$ cat config.mk
export PLATFORM = asap7
export DESIGN_NAME = game_mode_ctrl
export DESIGN_NICKNAME = d
export VERILOG_FILES = /design/src/rtl/game_pkg.sv /design/src/rtl/sec_prescaler.sv /design/src/rtl/game_mode_ctrl.sv
export SDC_FILE = /design/constraint.sdc
export NUM_CORES = 1
export LEC_CHECK = 0
export BUFFER_PORTS_ARGS = -buffer_cell BUFx4_ASAP7_75t_R
export CAP_MARGIN = 30
export CORE_AREA = 1 1 16.8 17
export CORNER = TC
export CTS_BUF_LIST = BUFx4_ASAP7_75t_R
export DETAILED_ROUTE_END_ITERATION = 16
export DIE_AREA = 0 0 17.8 18
export GPL_ROUTABILITY_DRIVEN = 0
export GPL_TIMING_DRIVEN = 0
export PLACE_DENSITY_LB_ADDON = 0.1
export SYNTH_ARGS = -nofsm -noshare
export SYNTH_HDL_FRONTEND = slang
export SYNTH_SLANG_ARGS = --single-unit
$ cat constraint.sdc
# times in ps, capacitances in fF
create_clock -name CLOCK_50 -period 1000 [get_ports CLOCK_50]
set_input_delay 50 -clock CLOCK_50 [delete_from_list [all_inputs] [get_ports CLOCK_50]]
set_output_delay 50 -clock CLOCK_50 [all_outputs]
set_load 3 [all_outputs]
$ cat src/rtl/game_pkg.sv
// Shared encodings for the game-mode controller: FSM states, mode codes,
// HEX0 digit values and the width helper used to size the second prescaler.
package game_pkg;

    typedef enum logic [2:0] {
        ST_MENU,
        ST_INGAME,
        ST_PAUSED,
        ST_ROUND_END,
        ST_LEADERBOARD,
        ST_ENDGAME
    } state_t;

    localparam logic [3:0] MODE_MENU        = 4'b0000;
    localparam logic [3:0] MODE_INGAME      = 4'b0011;
    localparam logic [3:0] MODE_PAUSED      = 4'b0111;
    localparam logic [3:0] MODE_ROUND_END   = 4'b0001;
    localparam logic [3:0] MODE_LEADERBOARD = 4'b1001;
    localparam logic [3:0] MODE_ENDGAME     = 4'b0101;

    localparam logic [6:0] HEX_MENU        = 7'd0;
    localparam logic [6:0] HEX_INGAME      = 7'd1;
    localparam logic [6:0] HEX_PAUSED      = 7'd3;
    localparam logic [6:0] HEX_ROUND_END   = 7'd4;
    localparam logic [6:0] HEX_LEADERBOARD = 7'd5;
    localparam logic [6:0] HEX_ENDGAME     = 7'd2;

    // Number of bits needed to hold value (at least 1).
    function automatic int clog2(input int value);
        int w;
        w = 1;
        while ((longint'(1) << w) <= longint'(value))
            w = w + 1;
        return w;
    endfunction

endpackage

$ cat src/rtl/sec_prescaler.sv
// One-second tick generator: counts 0..CLK_HZ-1 while enabled, holds its
// count when disabled, and restarts from zero on clr.
module sec_prescaler
    import game_pkg::*;
#(
    parameter int CLK_HZ = 50000000
) (
    input  logic CLOCK_50,
    input  logic resetn,
    input  logic en,
    input  logic clr,
    output logic tick
);

    localparam int            CW  = clog2(CLK_HZ - 1);
    localparam logic [CW-1:0] TOP = CW'(CLK_HZ - 1);

    logic [CW-1:0] cnt;

    assign tick = en && (cnt == TOP);

    always_ff @(posedge CLOCK_50) begin
        if (!resetn)
            cnt <= '0;
        else if (clr)
            cnt <= '0;
        else if (en)
            cnt <= tick ? '0 : cnt + 1'b1;
    end

endmodule

$ cat src/rtl/game_mode_ctrl.sv
// Multi-round game-mode sequencer: menu / play / pause / round end /
// leaderboard / end game, with round countdown, saturating total and best score.
module game_mode_ctrl
    import game_pkg::*;
#(
    parameter int CLK_HZ       = 50000000,
    parameter int GAME_SECONDS = 60,
    parameter int NUM_ROUNDS   = 3,
    parameter int LB_SECONDS   = 5,
    parameter int SCORE_W      = 8
) (
    input  logic               CLOCK_50,
    input  logic               resetn,
    input  logic               key_begin,
    input  logic               key_pause,
    input  logic               user_quit,
    input  logic               game_over,
    input  logic [SCORE_W-1:0] round_score,
    output logic [3:0]         mode_code,
    output logic [6:0]         hex0holder,
    output logic               ingame_on,
    output logic [7:0]         time_left,
    output logic [3:0]         round_idx,
    output logic [SCORE_W-1:0] total_score,
    output logic [SCORE_W-1:0] best_score,
    output logic               new_best
);

    localparam logic [7:0]         GAME_T     = 8'(GAME_SECONDS);
    localparam logic [3:0]         LAST_ROUND = 4'(NUM_ROUNDS - 1);
    localparam logic [7:0]         LB_LAST    = 8'(LB_SECONDS - 1);
    localparam logic [SCORE_W-1:0] SCORE_MAX  = '1;

    state_t state, state_n;

    logic               begin_q, pause_q, begin_e, pause_e;
    logic               tick, pre_en, pre_clr;
    logic               timeout, to_round_end, quit;
    logic [SCORE_W-1:0] score_cap, sum_sat;
    logic [SCORE_W:0]   sum_raw;
    logic [7:0]         lb_cnt;

    assign begin_e      = key_begin & ~begin_q;
    assign pause_e      = key_pause & ~pause_q;
    assign quit         = user_quit && (state != ST_MENU);
    assign timeout      = tick && (time_left == 8'd1);
    assign to_round_end = game_over || timeout;

    assign sum_raw = {1'b0, total_score} + {1'b0, score_cap};
    assign sum_sat = sum_raw[SCORE_W] ? SCORE_MAX : sum_raw[SCORE_W-1:0];

    // Resuming from PAUSED is not an entry, so the prescaler keeps its phase.
    assign pre_en  = (state == ST_INGAME) || (state == ST_LEADERBOARD);
    assign pre_clr = ((state_n == ST_INGAME) && (state == ST_MENU || state == ST_ROUND_END)) ||
                     ((state_n == ST_LEADERBOARD) && (state != ST_LEADERBOARD));

    sec_prescaler #(.CLK_HZ(CLK_HZ)) u_sec (
        .CLOCK_50 (CLOCK_50),
        .resetn   (resetn),
        .en       (pre_en),
        .clr      (pre_clr),
        .tick     (tick)
    );

    always_ff @(posedge CLOCK_50) begin
        if (!resetn)
            state <= ST_MENU;
        else
            state <= state_n;
    end

    always_comb begin
        state_n    = state;
        mode_code  = MODE_MENU;
        hex0holder = HEX_MENU;
        ingame_on  = 1'b0;
        case (state)
            ST_MENU: begin
                if (begin_e) state_n = ST_INGAME;
            end
            ST_INGAME: begin
                mode_code  = MODE_INGAME;
                hex0holder = HEX_INGAME;
                ingame_on  = 1'b1;
                if (quit)              state_n = ST_MENU;
                else if (to_round_end) state_n = ST_ROUND_END;
                else if (pause_e)      state_n = ST_PAUSED;
            end
            ST_PAUSED: begin
                mode_code  = MODE_PAUSED;
                hex0holder = HEX_PAUSED;
                if (quit)         state_n = ST_MENU;
                else if (pause_e) state_n = ST_INGAME;
            end
            ST_ROUND_END: begin
                mode_code  = MODE_ROUND_END;
                hex0holder = HEX_ROUND_END;
                if (quit)                         state_n = ST_MENU;
                else if (round_idx == LAST_ROUND) state_n = ST_LEADERBOARD;
                else                              state_n = ST_INGAME;
            end
            ST_LEADERBOARD: begin
                mode_code  = MODE_LEADERBOARD;
                hex0holder = HEX_LEADERBOARD;
                if (quit)                          state_n = ST_MENU;
                else if (tick && lb_cnt == LB_LAST) state_n = ST_ENDGAME;
            end
            ST_ENDGAME: begin
                mode_code  = MODE_ENDGAME;
                hex0holder = HEX_ENDGAME;
                if (quit || begin_e) state_n = ST_MENU;
            end
            default: state_n = ST_MENU;
        endcase
    end

    always_ff @(posedge CLOCK_50) begin
        if (!resetn) begin
            begin_q     <= 1'b0;
            pause_q     <= 1'b0;
            time_left   <= '0;
            round_idx   <= '0;
            total_score <= '0;
            best_score  <= '0;
            new_best    <= 1'b0;
            score_cap   <= '0;
            lb_cnt      <= '0;
        end else begin
            begin_q  <= key_begin;
            pause_q  <= key_pause;
            new_best <= 1'b0;
            if (quit) begin
                time_left   <= '0;
                round_idx   <= '0;
                total_score <= '0;
            end else begin
                case (state)
                    ST_MENU: begin
                        if (begin_e) begin
                            time_left   <= GAME_T;
                            round_idx   <= '0;
                            total_score <= '0;
                        end
                    end
                    ST_INGAME: begin
                        // A tick coinciding with a pause edge is dropped.
                        if (to_round_end) begin
                            score_cap <= round_score;
                            if (timeout) time_left <= '0;
                        end else if (!pause_e && tick) begin
                            time_left <= time_left - 8'd1;
                        end
                    end
                    ST_ROUND_END: begin
                        total_score <= sum_sat;
                        if (round_idx == LAST_ROUND) begin
                            lb_cnt <= '0;
                            if (sum_sat > best_score) begin
                                best_score <= sum_sat;
                                new_best   <= 1'b1;
                            end
                        end else begin
                            round_idx <= round_idx + 4'd1;
                            time_left <= GAME_T;
                        end
                    end
                    ST_LEADERBOARD: begin
                        if (tick) lb_cnt <= lb_cnt + 8'd1;
                    end
                    default: ;
                endcase
            end
        end
    end

endmodule

Word-level counts from Yosys, hierarchy flattened
Cells that the tools add are included.
{"block": "word_totals", "output_inout_bits": 41, "input_bits": 14, "word_cells": 102, "reg_bits": 76}
{"block": "op_classes", "n_lt_le_gt_ge": 1, "bitwise": 8, "muxes": 32, "add_sub_neg": 5, "reduce_logical": 27, "n_eq_ne": 18}
{"operator": "$mux 8", "count": 9}
{"operator": "$mux 3", "count": 11}
{"operator": "$pmux 8 s2", "count": 2}
{"operator": "$add 26x1->26 const B", "count": 1}
{"operator": "$eq 26x26->1 const B", "count": 1}
{"operator": "$mux 26", "count": 1}
{"operator": "$pmux 8 s3", "count": 1}
{"operator": "$pmux 4 s5", "count": 1}
{"operator": "$pmux 3 s6", "count": 1}
{"operator": "$pmux 3 s5", "count": 1}
{"operator": "$add 8x8->9", "count": 1}
{"operator": "$eq 3x3->1 const B", "count": 3}
{"operator": "$add 8x1->8 const B", "count": 1}
{"operator": "$eq 8x1->1 const B", "count": 1}
{"operator": "$eq 8x3->1 const B", "count": 1}
{"operator": "$gt 8x8->1", "count": 1}
{"operator": "$mux 4", "count": 2}
{"operator": "$pmux 4 s2", "count": 1}
{"operator": "$reduce_and 4->1", "count": 2}
{"operator": "$sub 8x1->8 const B", "count": 1}
{"operator": "$logic_and 1x1->1", "count": 7}
{"operator": "$eq 3x1->1 const B", "count": 2}
{"operator": "$eq 3x2->1 const B", "count": 2}
{"operator": "$ne 2x2->1 const B", "count": 3}
{"operator": "18 further kinds", "count": 34}

Logic depth before layout (Yosys ltp)
Gate-level depths: netlist (run 1).
{"block": "logic_depth", "depth_word": 12, "ltp_mapped": 14, "depth_no_buf": 13}

Modules after synthesis
Synthesis (run 1) repeated with hierarchy kept, for this count alone.
{"block": "unflattened", "hier_cells": 508, "area_unflattened_um2": 64.619}
{"module": "game_mode_ctrl", "n_inst": 1, "seq_area_each_um2": 14.580, "area_each_um2": 45.810, "cells_each": 372}
{"module": "sec_prescaler", "n_inst": 1, "seq_area_each_um2": 7.582, "area_each_um2": 18.808, "cells_each": 136}

Least setup slack after synthesis (run 1)
Ideal clock, no wire load.
{"block": "synth_timing", "path_kind": "reg-to-reg", "start": "reg total_score[0]", "end": "reg best_score[0]", "arrival_time_ps": 468.2, "n_path_buf": 0, "setup_ps": 20.8, "required_ps": 979.2, "period_less_slack_ps": 489.0, "path_stages_with_launch": 13, "setup_slack_ps": 511.0, "path_cell_list": "DFFHQNx1 OR2x2 FAx1 INVx1 FAx1 XNOR2x2 OR3x1 AND2x2 OAI22x1 AO211x2 AND5x1 OAI21x1 AOI221x1"}
{"block": "synth_via", "elab_chain_len": 4}
{"element": "start, declared", "line": "game_mode_ctrl.sv:24", "source": "output logic [SCORE_W-1:0] total_score,"}
{"element": "start signal, assigned", "line": "game_mode_ctrl.sv:155", "source": "total_score <= sum_sat;"}
{"element": "$add 8x8->9 *", "line": "game_mode_ctrl.sv:49", "source": "assign sum_raw = {1'b0, total_score} + {1'b0, score_cap};"}
{"element": "$mux 8 *", "line": "game_mode_ctrl.sv:50", "source": "assign sum_sat = sum_raw[SCORE_W] ? SCORE_MAX : sum_raw[SCORE_W-1:0];"}
{"element": "$gt 8x8->1", "line": "game_mode_ctrl.sv:158", "source": "if (sum_sat > best_score) begin"}
{"element": "$reduce_and 4->1 (no source line)"}
{"element": "end signal, assigned", "line": "game_mode_ctrl.sv:159", "source": "best_score <= sum_sat;"}
{"element": "end, declared", "line": "game_mode_ctrl.sv:25", "source": "output logic [SCORE_W-1:0] best_score,"}
Every way passes the cells marked *; elsewhere a longest branch is shown, timed or not.
A chain may end at the register's enable or synchronous reset.

Final worst setup path (run 1)
{"block": "layout_timing", "start": "reg score_cap[0]", "end": "reg best_score[3]"}
{"block": "layout_via", "elab_chain_len": 4}
{"element": "start, declared", "line": "game_mode_ctrl.sv:39", "source": "logic [SCORE_W-1:0] score_cap, sum_sat;"}
{"element": "start signal, assigned", "line": "game_mode_ctrl.sv:148", "source": "score_cap <= round_score;"}
{"element": "$add 8x8->9 *", "line": "game_mode_ctrl.sv:49"}
{"element": "$mux 8 *", "line": "game_mode_ctrl.sv:50"}
{"element": "$gt 8x8->1", "line": "game_mode_ctrl.sv:158"}
{"element": "$reduce_and 4->1 (no source line)"}
Marked as above.

==> flow_summary_export.csv, run 1 <==
group,metric,value,unit
power_and_ir_drop,ir_drop,0.7009,mV
route,drt_wl_total,1560,um
clock_network,clkSlewWorstSetupHoldPaths,28,ps
floorplan,die_y,18,um
synthesis,synthTopCellsByCount,"76 x DFFHQNx1_ASAP7_75t_R, 58 x INVx1_ASAP7_75t_R, 44 x AND2x2_ASAP7_75t_R, 44 x NAND2x1_ASAP7_75t_R, 42 x AND3x1_ASAP7_75t_R",
floorplan,pin_count,55,
grt,grt_most_used_layer,"M2",
setup_path,critical_path_max_stage_delay,90,ps
synthesis,yosysTopAreaCell,"DFFHQNx1_ASAP7_75t_R",
grt,grt-ovfl-total,0,
synthesis,ys.flop_type,"DFFHQNx1_ASAP7_75t_R",
route,routed-via-count,4978,
cells_and_area,synthToLayoutAreaGrowth,15.02,%
outcome,outcome,"completed",
synthesis,library_cell_with_the_highest_instance_count_after_synthesis,"DFFHQNx1_ASAP7_75t_R",
timing,setup-tns-final,0,ps
setup_path,crit_required,1051,ps
clock_network,cts_setup_buffers,0,
clock_network,post_cts_hold_fix_bufs,0,
clock_network,clkSinkCount,76,
synthesis,synth-seq-cells,76,
grt,maximum_number_of_pins_on_one_net_before_global_route_repair,15,
cells_and_area,nNetsFinal,629,
cells_and_area,post_route_cells_drive_above_1_share,39.64,%
timing,worst_slew_pin_slew,110.6,ps
route,drt_iter0_markers,105,
clock_network,cts_tree,"built",
grt,first_global_vias,4627,
cells_and_area,n_fill_cell,1174,
clock_network,cts-root-buf,"BUFx4_ASAP7_75t_R",
grt,grt_use_m3,11.38,%
synthesis,synth.top_cell.area_share,32.39,%
setup_path,path_cells,"OR2x2, FAx1, INVx1, FAx1, XNOR2x2, OR3x1, AND2x2, OAI22x1, AO211x2, AND5x1, OAI21x1, AOI221x1",
cells_and_area,diodes,0,
timing,slew_viol_final,0,
floorplan,design.core.area,246.9,um^2
hold_path,hp-class,"input pin to flop",
grt,m4_usage,2.224,%
synthesis,synth-warning-count,1,
clock_network,maximum_level_of_the_cts_h_tree,3,
synthesis,synth_area,68.42,um^2
grt,grt_pass1_wl,2471,um
clock_network,postCtsResizedCells,0,
route,drt_first_pass_iters,4,
setup_path,worstPathMaxFanout,9,
floorplan,floorplan.initialDensity,27.71,%
timing,rsz0062_at_grt,"no",
synthesis,async_reset_ff_share,0,%
timing,clock_skew,5.166,ps
timing,final-hold-violation-count,0,
grt,global_route.usage.m2,14.67,%
clock_network,clock_buffer_count_from_cts,9,
timing,final-setup-viol-count,0,
placement,pre_cts_slack,474.0,ps
timing,fin_crit_sh,52.75,%
route,antenna_left,0,
placement,dp_hpwl,1211,um
grt,global_route.usage.total,6.024,%
synthesis,top_cells_by_area_in_the_synthesized_netlist,"DFFHQNx1_ASAP7_75t_R 32%, AND2x2_ASAP7_75t_R 5.6%, NAND2x1_ASAP7_75t_R 5.6%",
setup_path,critPathMostFrequentCell,"FAx1_ASAP7_75t_R",
power_and_ir_drop,power-per-cell-area,2406,nW/um^2
route,avgRoutedWirePerCell,2.125,um
floorplan,die_area,320.4,um^2
synthesis,syn-instance-count,550,
setup_path,rr_worst_depth,12,
floorplan,number_of_rows_created_at_floorplan,58,
run,drv_cap,0,
synthesis,yosysSeqAreaShare,32.39,%
hold_path,hold_path_depth,2,
timing,finalWorstPathRequiredPeriod,527.5,ps
synthesis,syn_avg_cell_area,0.1244,um^2
setup_path,crit_slowest_cell,"FAx1_ASAP7_75t_R",
route,avgViaCountPerCell,6.782,
power_and_ir_drop,power_leakage,0.07860,uW
setup_path,worst_setup_path_end_kind,"flop",
timing,timing.max_slew.rel_slack,65.44,%
setup_path,criticalPathCategory,"flop to flop",
route,drt_drc_violations_left,0,
setup_path,critPathArrivalTime,578,ps
synthesis,count_of_distinct_cell_types_in_the_synthesized_netlist,38,
floorplan,floorplan.die.width,17.80,um
timing,clock.fmax,1.896,GHz
clock_network,clock_path_buffers,2,
timing,timing.final.ws_setup,472.5,ps
placement,io_buffer_count,49,
setup_path,cp-start-kind,"flop",
clock_network,clk_latency,67,ps
-- where the power goes --
group / internal (uW) / switching (uW) / total, uW / leakage, uW
sequential: 92.4 / 2.25 / 94.7 / 0.0167
combinational: 18.7 / 18.5 / 37.3 / 0.0601
clock: 19.9 / 37.5 / 57.4 / 0.00181
-- flip-flops by register name (all words and copies together) (netlist names), 3 cells and up --
name	cells
time_left	8
total_score	8
best_score	8
round_idx	4
lb_cnt	8
state	3
score_cap	8
u_sec.cnt	26
-- logic make-up (layout without fill, tap and decap cells) --
| group | count (synthesis) | after routing | synth area share, % |
|---|---|---|---|
| AND/OR/NAND/NOR | 232 | 232 | 31.05 |
| AO/OA/AOI/OAI | 112 | 112 | 19.84 |
| buffers and inverters | 86 | 151 | 6.776 |
| flip-flops | 76 | 76 | 32.39 |
| XOR/XNOR | 33 | 33 | 7.756 |
| adder cells (fa/ha/maj) | 10 | 10 | 2.131 |
| other | 1 | 4 | 0.06392 |
-- stage by stage --
| step | utilization [%] | area [um^2] | instances | hold slack, ps | total power (uW) |
|---|---|---|---|---|---|
| finish | 31.87 | 78.70 | 734 | 8.841 | 189.3 |
| global route | 31.87 | 78.70 | 734 | 3.325 | 196.2 |
| CTS | 31.87 | 78.70 | 734 | 5.359 | 191.5 |
| detailed placement | 31.16 | 76.94 | 718 | 57.78 | 136.2 |
| global placement | 31.16 | 76.94 | 718 | 58.21 | 136.2 |
| floorplan | - | 68.56 | 553 | 56.38 | 127.7 |
-- worst max-delay path: cells and delay by family, from the launching register on --
| family | cells | cell delay (ps) |
|---|---|---|
| buffers and inverters | 1 | 23 |
| flip-flops | 1 | 67 |
| AO/OA/AOI/OAI | 4 | 121 |
| AND/OR/NAND/NOR | 4 | 139 |
| XOR/XNOR | 1 | 49 |
| adder cells (fa/ha/maj) | 2 | 111 |
-- routing by layer --
| metal | routed length (um) | part of all wire, % | up-vias |
|---|---|---|---|
| M7 | 0 | 0 | - |
| M6 | 0 | 0 | 0 |
| M5 | 26 | 1.7 | 0 |
| M4 | 94 | 6.0 | 33 |
| M3 | 730 | 47 | 172 |
| M2 | 707 | 45 | 2736 |
| M1 | - | - | 2037 |
-- placed cells by master (no fill, tap or decap), types with 19 or more instances in the layout --
cell and count:
AND2x2_ASAP7_75t_R 44, AND3x1_ASAP7_75t_R 42, AO21x1_ASAP7_75t_R 19, BUFx2_ASAP7_75t_R 26
BUFx4_ASAP7_75t_R 58, DFFHQNx1_ASAP7_75t_R 76, INVx1_ASAP7_75t_R 58, NAND2x1_ASAP7_75t_R 44
OA211x2_ASAP7_75t_R 31, OR3x1_ASAP7_75t_R 28
-- worst paths after layout --
kind              slack (ps)       endpoint          start
setup reg to reg         472  best_score[3]   score_cap[0]
hold reg to reg           58  best_score[7]  best_score[7]
setup / recovery         472  best_score[3]   score_cap[0]
hold / removal             9        pause_q      key_pause
-- layout make-up --
cell class	count	area, um^2	share of cell area, %
Clock inverter	7	0.8456	1.074
Timing Repair Buffer	49	5.001	6.354
Buffer	28	2.100	2.668
Multi-Input combinational cell	387	41.58	52.83
Tap cell	116	3.383	4.298
Tie cell	4	0.1750	0.2223
Sequential cell	76	22.16	28.16
Inverter	58	2.537	3.223
Clock buffer	9	0.9185	1.167
Note: power is estimated with default switching activity, not from simulation.
==> run 2: changes to the inputs <==
ABC_AREA = 1   (was not set)
CORE_AREA = 1 1 17.8 18   (was 1 1 16.8 17)
DIE_AREA = 0 0 18.8 19   (was 0 0 17.8 18)
clock period = 430 ps   (was 1000 ps; I/O delays follow)
==> run 2 against run 1 <==
The run now ends with negative setup slack unresolved. Combinational power rose to 2.9 times the previous value. Largest cell class unchanged. First-iteration DRC count is 15% lower. Non-clock buffer count grew 34. Design area is 18% higher. Die area increased by 11%. Synthesized area grew 14%.
==> flow_summary_export.csv, run 2 <==
group,metric,value,unit
timing,slew_viol_final,0,
synthesis,yosysSeqAreaShare,28.46,%
grt,maximum_number_of_pins_on_one_net_before_global_route_repair,16,
timing,clock.fmax,2.265,GHz
power_and_ir_drop,ir_drop,1.399,mV
clock_network,clk_latency,67,ps
synthesis,ys.flop_type,"DFFHQNx1_ASAP7_75t_R",
route,avgRoutedWirePerCell,1.920,um
cells_and_area,final_core_utilization,33.15,%
synthesis,synth.top_cell.area_share,28.46,%
clock_network,clock_buffer_count_from_cts,9,
route,routedLengthm2,730,um
floorplan,floorplan.die.width,18.80,um
clock_network,clkSinkCount,76,
setup_path,cp-start-kind,"flop",
cells_and_area,nNetsFinal,778,
clock_network,maximum_level_of_the_cts_h_tree,3,
synthesis,yosysTopAreaCell,"DFFHQNx1_ASAP7_75t_R",
synthesis,synth-seq-cells,76,
cells_and_area,diodes,0,
synthesis,synth_area,77.86,um^2
hold_path,hp-class,"input pin to flop",
outcome,outcome,"complete, but fails checks",
route,routed-via-count,5685,
clock_network,clkSlewWorstSetupHoldPaths,31,ps
cells_and_area,final_non_filler_cell_area,92.90,um^2
cells_and_area,largest-register,"u_sec.cnt",
route,antenna_left,0,
route,wire_length_on_m4,72,um
floorplan,floorplan.initialDensity,27.78,%
timing,setup-tns-final,-94.29,ps
cells_and_area,mostFrequentLayoutCell,"INVx1_ASAP7_75t_R",
cells_and_area,layout.cells.most_common_list,"101 x INVx1_ASAP7_75t_R, 76 x DFFHQNx1_ASAP7_75t_R, 67 x NOR2x1_ASAP7_75t_R, 59 x BUFx4_ASAP7_75t_R, 56 x NAND2x1_ASAP7_75t_R",
clock_network,clock_path_buffers,2,
clock_network,cts_tree,"built",
synthesis,library_cell_with_the_highest_instance_count_after_synthesis,"INVx1_ASAP7_75t_R",
setup_path,crit_required,482,ps
setup_path,criticalPathCategory,"flop to flop",
floorplan,die_area,357.2,um^2
grt,global_route.usage.total,5.980,%
cells_and_area,synthToLayoutAreaGrowth,19.33,%
setup_path,worstPathMaxFanout,5,
route,drt_first_pass_iters,4,
synthesis,synth-warning-count,1,
synthesis,synthTopCellsByCount,"103 x INVx1_ASAP7_75t_R, 76 x DFFHQNx1_ASAP7_75t_R, 70 x NOR2x1_ASAP7_75t_R",
synthesis,syn-instance-count,654,
route,top_signal_layer_used,"M5",
cells_and_area,largest_register_ff_count,26,
synthesis,async_reset_ff_share,0,%
route,drt_wl_total,1711,um
route,drt_drc_violations_left,0,
grt,first_global_vias,5507,
outcome,violations,"negative setup slack",
synthesis,count_of_distinct_cell_types_in_the_synthesized_netlist,37,
grt,grt_pass1_wl,2710,um
grt,grt-ovfl-total,0,
timing,timing.final.ws_setup,-11.57,ps
cells_and_area,post_route_cells_drive_above_1_share,32.59,%
placement,io_buffer_count,50,
placement,dpl_cell_area,86.74,um^2
timing,final-hold-violation-count,0,
synthesis,syn_avg_cell_area,0.1190,um^2
floorplan,number_of_rows_created_at_floorplan,62,
power_and_ir_drop,power_leakage,0.09186,uW
timing,timing.max_slew.rel_slack,66.71,%
floorplan,design.core.area,280.2,um^2
floorplan,pin_count,55,
power_and_ir_drop,power-per-cell-area,5041,nW/um^2
setup_path,critPathArrivalTime,494,ps
timing,worst_slew_pin_slew,106.5,ps
setup_path,worst_setup_path_end_kind,"flop",
clock_network,cts-root-buf,"BUFx4_ASAP7_75t_R",
placement,dp_hpwl,1321,um
timing,rsz0062_at_grt,"yes",
route,avgViaCountPerCell,6.380,
run,drv_cap,0,
route,wl_m3,866,um
floorplan,die_y,19,um
timing,finalWorstPathRequiredPeriod,441.6,ps
timing,clock_skew,5.989,ps
route,drt_iter0_markers,89,
synthesis,top_cells_by_area_in_the_synthesized_netlist,"DFFHQNx1_ASAP7_75t_R 28%, NOR2x1_ASAP7_75t_R 7.9%, AOI21x1_ASAP7_75t_R 6.9%",
timing,final-setup-viol-count,9,
timing,fin_crit_sh,102.7,%
==> run 2: cell types whose count changed in the layout (fill, tap and decap cells not counted), sizes merged, moves of 20 or more <==
cell	delta
NOR2	+63
AOI21	+39
BUF	+34
INV	+50
OA211	-20
OAI21	+24
NAND2	+23
OR3	-24
==> run 2: metrics by stage <==
step	std cells	hold slack, ps	power, uW	setup slack [ps]
after floorplan	657	28.54	307.8	-18.47
after global placement	831	53.91	328.4	-59.06
after detailed placement	831	54.03	328.4	-59.34
after CTS	884	3.401	471.9	-12.22
after global routing	891	0.3260	485.0	-27.64
final	891	5.504	468.3	-11.57
==> run 2: path summary, 6_finish.rpt <==
path                            slack (ps)      startpoint  cells past startpoint       endpoint
worst max register to register         -12    score_cap[0]                     17  best_score[7]
worst max-delay path                   -12    score_cap[0]                     17  best_score[7]
worst min-delay path                     6  round_score[7]                      3   score_cap[7]
worst min register to register          60    u_sec.cnt[2]                      1   u_sec.cnt[2]
==> run 2: what timing repair did <==
action / 4_1_cts / 5_1_grt
setup endpoints to repair: 19 / 27
pin swaps: 10 / 7
hold buffers: 18 / 0
hold endpoints to repair: 11 / 0
setup buffers: 19 / 6
cloned: 0 / 1
resized for setup: 9 / 4
==> run 2: worst max-delay path, stage by stage, from the launching register on <==
cell,delay [ps]
DFFHQNx1_ASAP7_75t_R,59
OR2x2_ASAP7_75t_R,29
FAx1_ASAP7_75t_R,33
INVx2_ASAP7_75t_R,24
AOI21x1_ASAP7_75t_R,20
INVx1_ASAP7_75t_R,14
AOI21x1_ASAP7_75t_R,25
NAND2x1_ASAP7_75t_R,19
NAND2x2_ASAP7_75t_R,32
INVx5_ASAP7_75t_R,18
NAND2x2_ASAP7_75t_R,18
XOR2x1_ASAP7_75t_R,26
AND2x2_ASAP7_75t_R,27
NAND2x2_ASAP7_75t_R,11
OAI21x1_ASAP7_75t_R,18
BUFx3_ASAP7_75t_R,28
NAND3x1_ASAP7_75t_R,12
AOI21x1_ASAP7_75t_R,12
==> run 2: metal layers <==
| layer | vias up | track usage (%) |
|---|---|---|
| M1 | 2348 | - |
| M2 | 3116 | 13.64 |
| M3 | 176 | 12.39 |
| M4 | 45 | 1.433 |
| M5 | 0 | 1.504 |
| M6 | 0 | 0 |
| M7 | - | 0 |
==> run 2: cell type report <==
type | instances | area (um^2)
Inverter | 108 | 4.884
Fill cell | 1389 | 187.3
Multi-Input combinational cell | 452 | 49.59
Sequential cell | 76 | 22.16
Buffer | 17 | 1.662
Tie cell | 4 | 0.1750
Clock buffer | 9 | 0.9185
Clock inverter | 7 | 0.9477
Tap cell | 124 | 3.616
Timing Repair Buffer | 94 | 8.952
==> run 2: power by group <==
group          leakage (uW)  internal (uW)  switching [uW]
Clock               0.00199           48.4            92.4
Combinational        0.0732           49.5            58.5
Sequential           0.0167            214            5.54
Total                0.0919            312             156
==> run 2: cell families (layout without fill, tap and decap cells) <==
family | count (synthesis) | in the layout | synth area share (%)
AO/OA/AOI/OAI | 142 | 142 | 20.67
XOR/XNOR | 33 | 33 | 6.816
adder cells (fa/ha/maj) | 3 | 3 | 0.6929
buffers and inverters | 125 | 235 | 8.240
flip-flops | 76 | 76 | 28.46
other | 1 | 4 | 0.05618
AND/OR/NAND/NOR | 274 | 274 | 35.06
==> run 3: changes to the inputs <==
CORE_AREA = 1 1 12.9 13.1   (was 1 1 17.8 18)
DIE_AREA = 0 0 13.9 14.1   (was 0 0 18.8 19)
PLACE_DENSITY = 0.79   (was not set)
PLACE_DENSITY_LB_ADDON = not set   (was 0.1)
==> run 3 against run 2 <==
The run still ends with negative setup slack unresolved. Total power decreased by 2.8%. Routed wire length decreased by 13%. Flip-flop and latch count unchanged. Critical endpoint is now best_score[1]. Design area decreased by 1.8%. Cell count decreased by 4.4%. Count of clock-buffer cells in the layout unchanged. Global-route usage increased by 3.5 points. Critical path type unchanged. Largest cell class unchanged. Sequential share of layout area increased by 0.43 points. Combinational power about the same. Clock power decreased by 9%. First-iteration DRC count decreased by 2.2%.
==> flow_summary_export.csv, run 3 (synthesis gave the netlist of run 2 again) <==
group,metric,value,unit
timing,slew_viol_final,0,
floorplan,floorplan.die.width,13.90,um
route,drt_wl_total,1483,um
timing,final-setup-viol-count,9,
cells_and_area,largest-register,"u_sec.cnt",
timing,hold_slack,8.668,ps
power_and_ir_drop,ir_drop,1.617,mV
route,wire_length_on_m4,106,um
route,avgViaCountPerCell,6.761,
hold_path,hp-class,"input pin to flop",
setup_path,worstPathMaxFanout,6,
floorplan,number_of_rows_created_at_floorplan,44,
clock_network,clock_buffer_count_from_cts,9,
power_and_ir_drop,power-per-cell-area,4985,nW/um^2
power_and_ir_drop,sw_frac_of_total,31.94,%
route,drt_first_pass_iters,3,
grt,grt_pass1_wl,2432,um
clock_network,clkSlewWorstSetupHoldPaths,27,ps
clock_network,clock_path_buffers,2,
route,avgRoutedWirePerCell,1.741,um
clock_network,maximum_level_of_the_cts_h_tree,3,
route,wl_m3,774,um
outcome,outcome,"complete, but fails checks",
cells_and_area,post_route_cells_drive_above_1_share,32.07,%
grt,global_route.usage.total,9.520,%
cells_and_area,layout.cells.most_common_list,"103 x INVx1_ASAP7_75t_R, 76 x DFFHQNx1_ASAP7_75t_R, 67 x NOR2x1_ASAP7_75t_R, 59 x BUFx4_ASAP7_75t_R, 56 x NAND2x1_ASAP7_75t_R",
floorplan,design.core.area,140.5,um^2
clock_network,clkSinkCount,76,
route,routedLengthm2,562,um
power_and_ir_drop,power.net_switching,145.3,uW
cells_and_area,largest_register_ff_count,26,
outcome,violations,"negative setup slack",
grt,maximum_number_of_pins_on_one_net_before_global_route_repair,15,
route,drt_drc_violations_left,0,
power_and_ir_drop,power.combinational.fraction,23.5,%
timing,worst_slew_pin_slew,109.5,ps
route,routed-via-count,5760,
setup_path,cp-start-kind,"flop",
setup_path,worst_setup_path_end_kind,"flop",
cells_and_area,nNetsFinal,775,
setup_path,critPathArrivalTime,488,ps
floorplan,die_area,196.0,um^2
placement,io_buffer_count,50,
timing,clock.fmax,2.295,GHz
route,antenna_left,0,
floorplan,pin_count,55,
grt,first_global_vias,5489,
setup_path,criticalPathCategory,"flop to flop",
setup_path,worst-r2r-setup-slack,-6,ps
timing,clock_skew,4.682,ps
power_and_ir_drop,sequentialPowerShare,48.2,%
route,drt_iter0_markers,87,
clock_network,cts_tree,"built",
power_and_ir_drop,intPower,309.6,uW
floorplan,die_y,14.10,um
timing,finalWorstPathRequiredPeriod,435.7,ps
power_and_ir_drop,p_clk_share,28.2,%
clock_network,clk_latency,66,ps
run,drv_cap,0,
grt,grt-ovfl-total,0,
cells_and_area,n_fill_cell,739,
clock_network,cts-root-buf,"BUFx4_ASAP7_75t_R",
timing,fin_crit_sh,101.3,%
timing,rsz0062_at_grt,"yes",
power_and_ir_drop,power_leakage,0.09131,uW
floorplan,floorplan.initialDensity,55.42,%
cells_and_area,diodes,0,
cells_and_area,synthToLayoutAreaGrowth,17.23,%
timing,setup-tns-final,-36.87,ps
placement,dp_hpwl,1143,um
timing,timing.max_slew.rel_slack,65.78,%
timing,timing.final.ws_setup,-5.734,ps
timing,final-hold-violation-count,0,
setup_path,crit_required,482,ps
cells_and_area,mostFrequentLayoutCell,"INVx1_ASAP7_75t_R",
run 3: worst paths after layout:
check	end	startpoint	cells past startpoint
worst max-delay path	best_score[1]	score_cap[0]	18
worst min-delay path	score_cap[5]	round_score[5]	3
worst max register to register	best_score[1]	score_cap[0]	18
worst min register to register	u_sec.cnt[2]	u_sec.cnt[2]	1
run 3: worst max-delay path, cell delays in order (launching register included):
cell                  delay [ps]
DFFHQNx1_ASAP7_75t_R          58
OR2x2_ASAP7_75t_R             25
FAx1_ASAP7_75t_R              24
INVx2_ASAP7_75t_R             24
NOR2x1_ASAP7_75t_R            16
NOR2x1_ASAP7_75t_R            16
AOI21x1_ASAP7_75t_R           21
NAND2x1_ASAP7_75t_R           25
NAND2x2_ASAP7_75t_R           26
BUFx6f_ASAP7_75t_R            28
AOI21x1_ASAP7_75t_R           21
OAI21x1_ASAP7_75t_R           16
BUFx3_ASAP7_75t_R             23
NAND2x1_ASAP7_75t_R           12
OAI21x1_ASAP7_75t_R           14
AOI21x1_ASAP7_75t_R           19
BUFx6f_ASAP7_75t_R            24
OAI21x1_ASAP7_75t_R           12
AOI21x1_ASAP7_75t_R           13
run 3: power by group through the flow:
stage	Combinational [uW]	Sequential [uW]	Clock, uW
floorplan	79.8	228	0
global route	112	220	137
finish	107	219	128
detailed placement	97.8	229	0
global placement	96.9	229	0
CTS	105	220	130
run 3: area by class of cell:
| cell class | count | area [um^2] | share of cell area, % |
|---|---|---|---|
| multi-input combinational | 452 | 49.59 | 54.33 |
| sequential | 76 | 22.16 | 24.28 |
| timing repair buffer | 91 | 8.733 | 9.569 |
| inverter | 108 | 4.841 | 5.304 |
| tap | 88 | 2.566 | 2.812 |
| buffer | 17 | 1.662 | 1.821 |
| clock buffer | 9 | 0.9185 | 1.006 |
| clock inverter | 7 | 0.6269 | 0.6869 |
| tie | 4 | 0.1750 | 0.1917 |
run 3: metrics by stage:
step | cell area (um^2) | power [uW] | setup slack [ps] | util, % | std cells
2_1_floorplan | 78.02 | 307.8 | -18.47 | - | 657
4_1_cts | 90.24 | 454.4 | -8.290 | 64.23 | 841
6_report | 91.27 | 455.0 | -5.734 | 64.96 | 852
3_5_place_dp | 85.69 | 326.5 | -53.85 | 60.99 | 795
5_1_grt | 91.27 | 468.9 | -26.48 | 64.96 | 852
3_3_place_gp | 85.69 | 325.6 | -48.16 | 60.99 | 795
run 3: metal layers:
metal | share of wire [%] | global-route usage, % | up-vias
M4 | 7.1 | 2.266 | 53
M6 | 0 | 0 | 0
M3 | 52 | 20.52 | 281
M7 | 0 | 0 | -
M2 | 38 | 20.63 | 3084
M5 | 2.7 | 2.486 | 0
M1 | - | - | 2342
run 3: what timing repair did:
action / 4_1_cts / 5_1_grt
resized for setup: 8 / 1
hold buffers: 12 / 1
setup buffers: 17 / 10
setup endpoints to repair: 9 / 33
pin swaps: 12 / 8
endpoints found under the hold margin: 10 / 5
cloned: 1 / 0
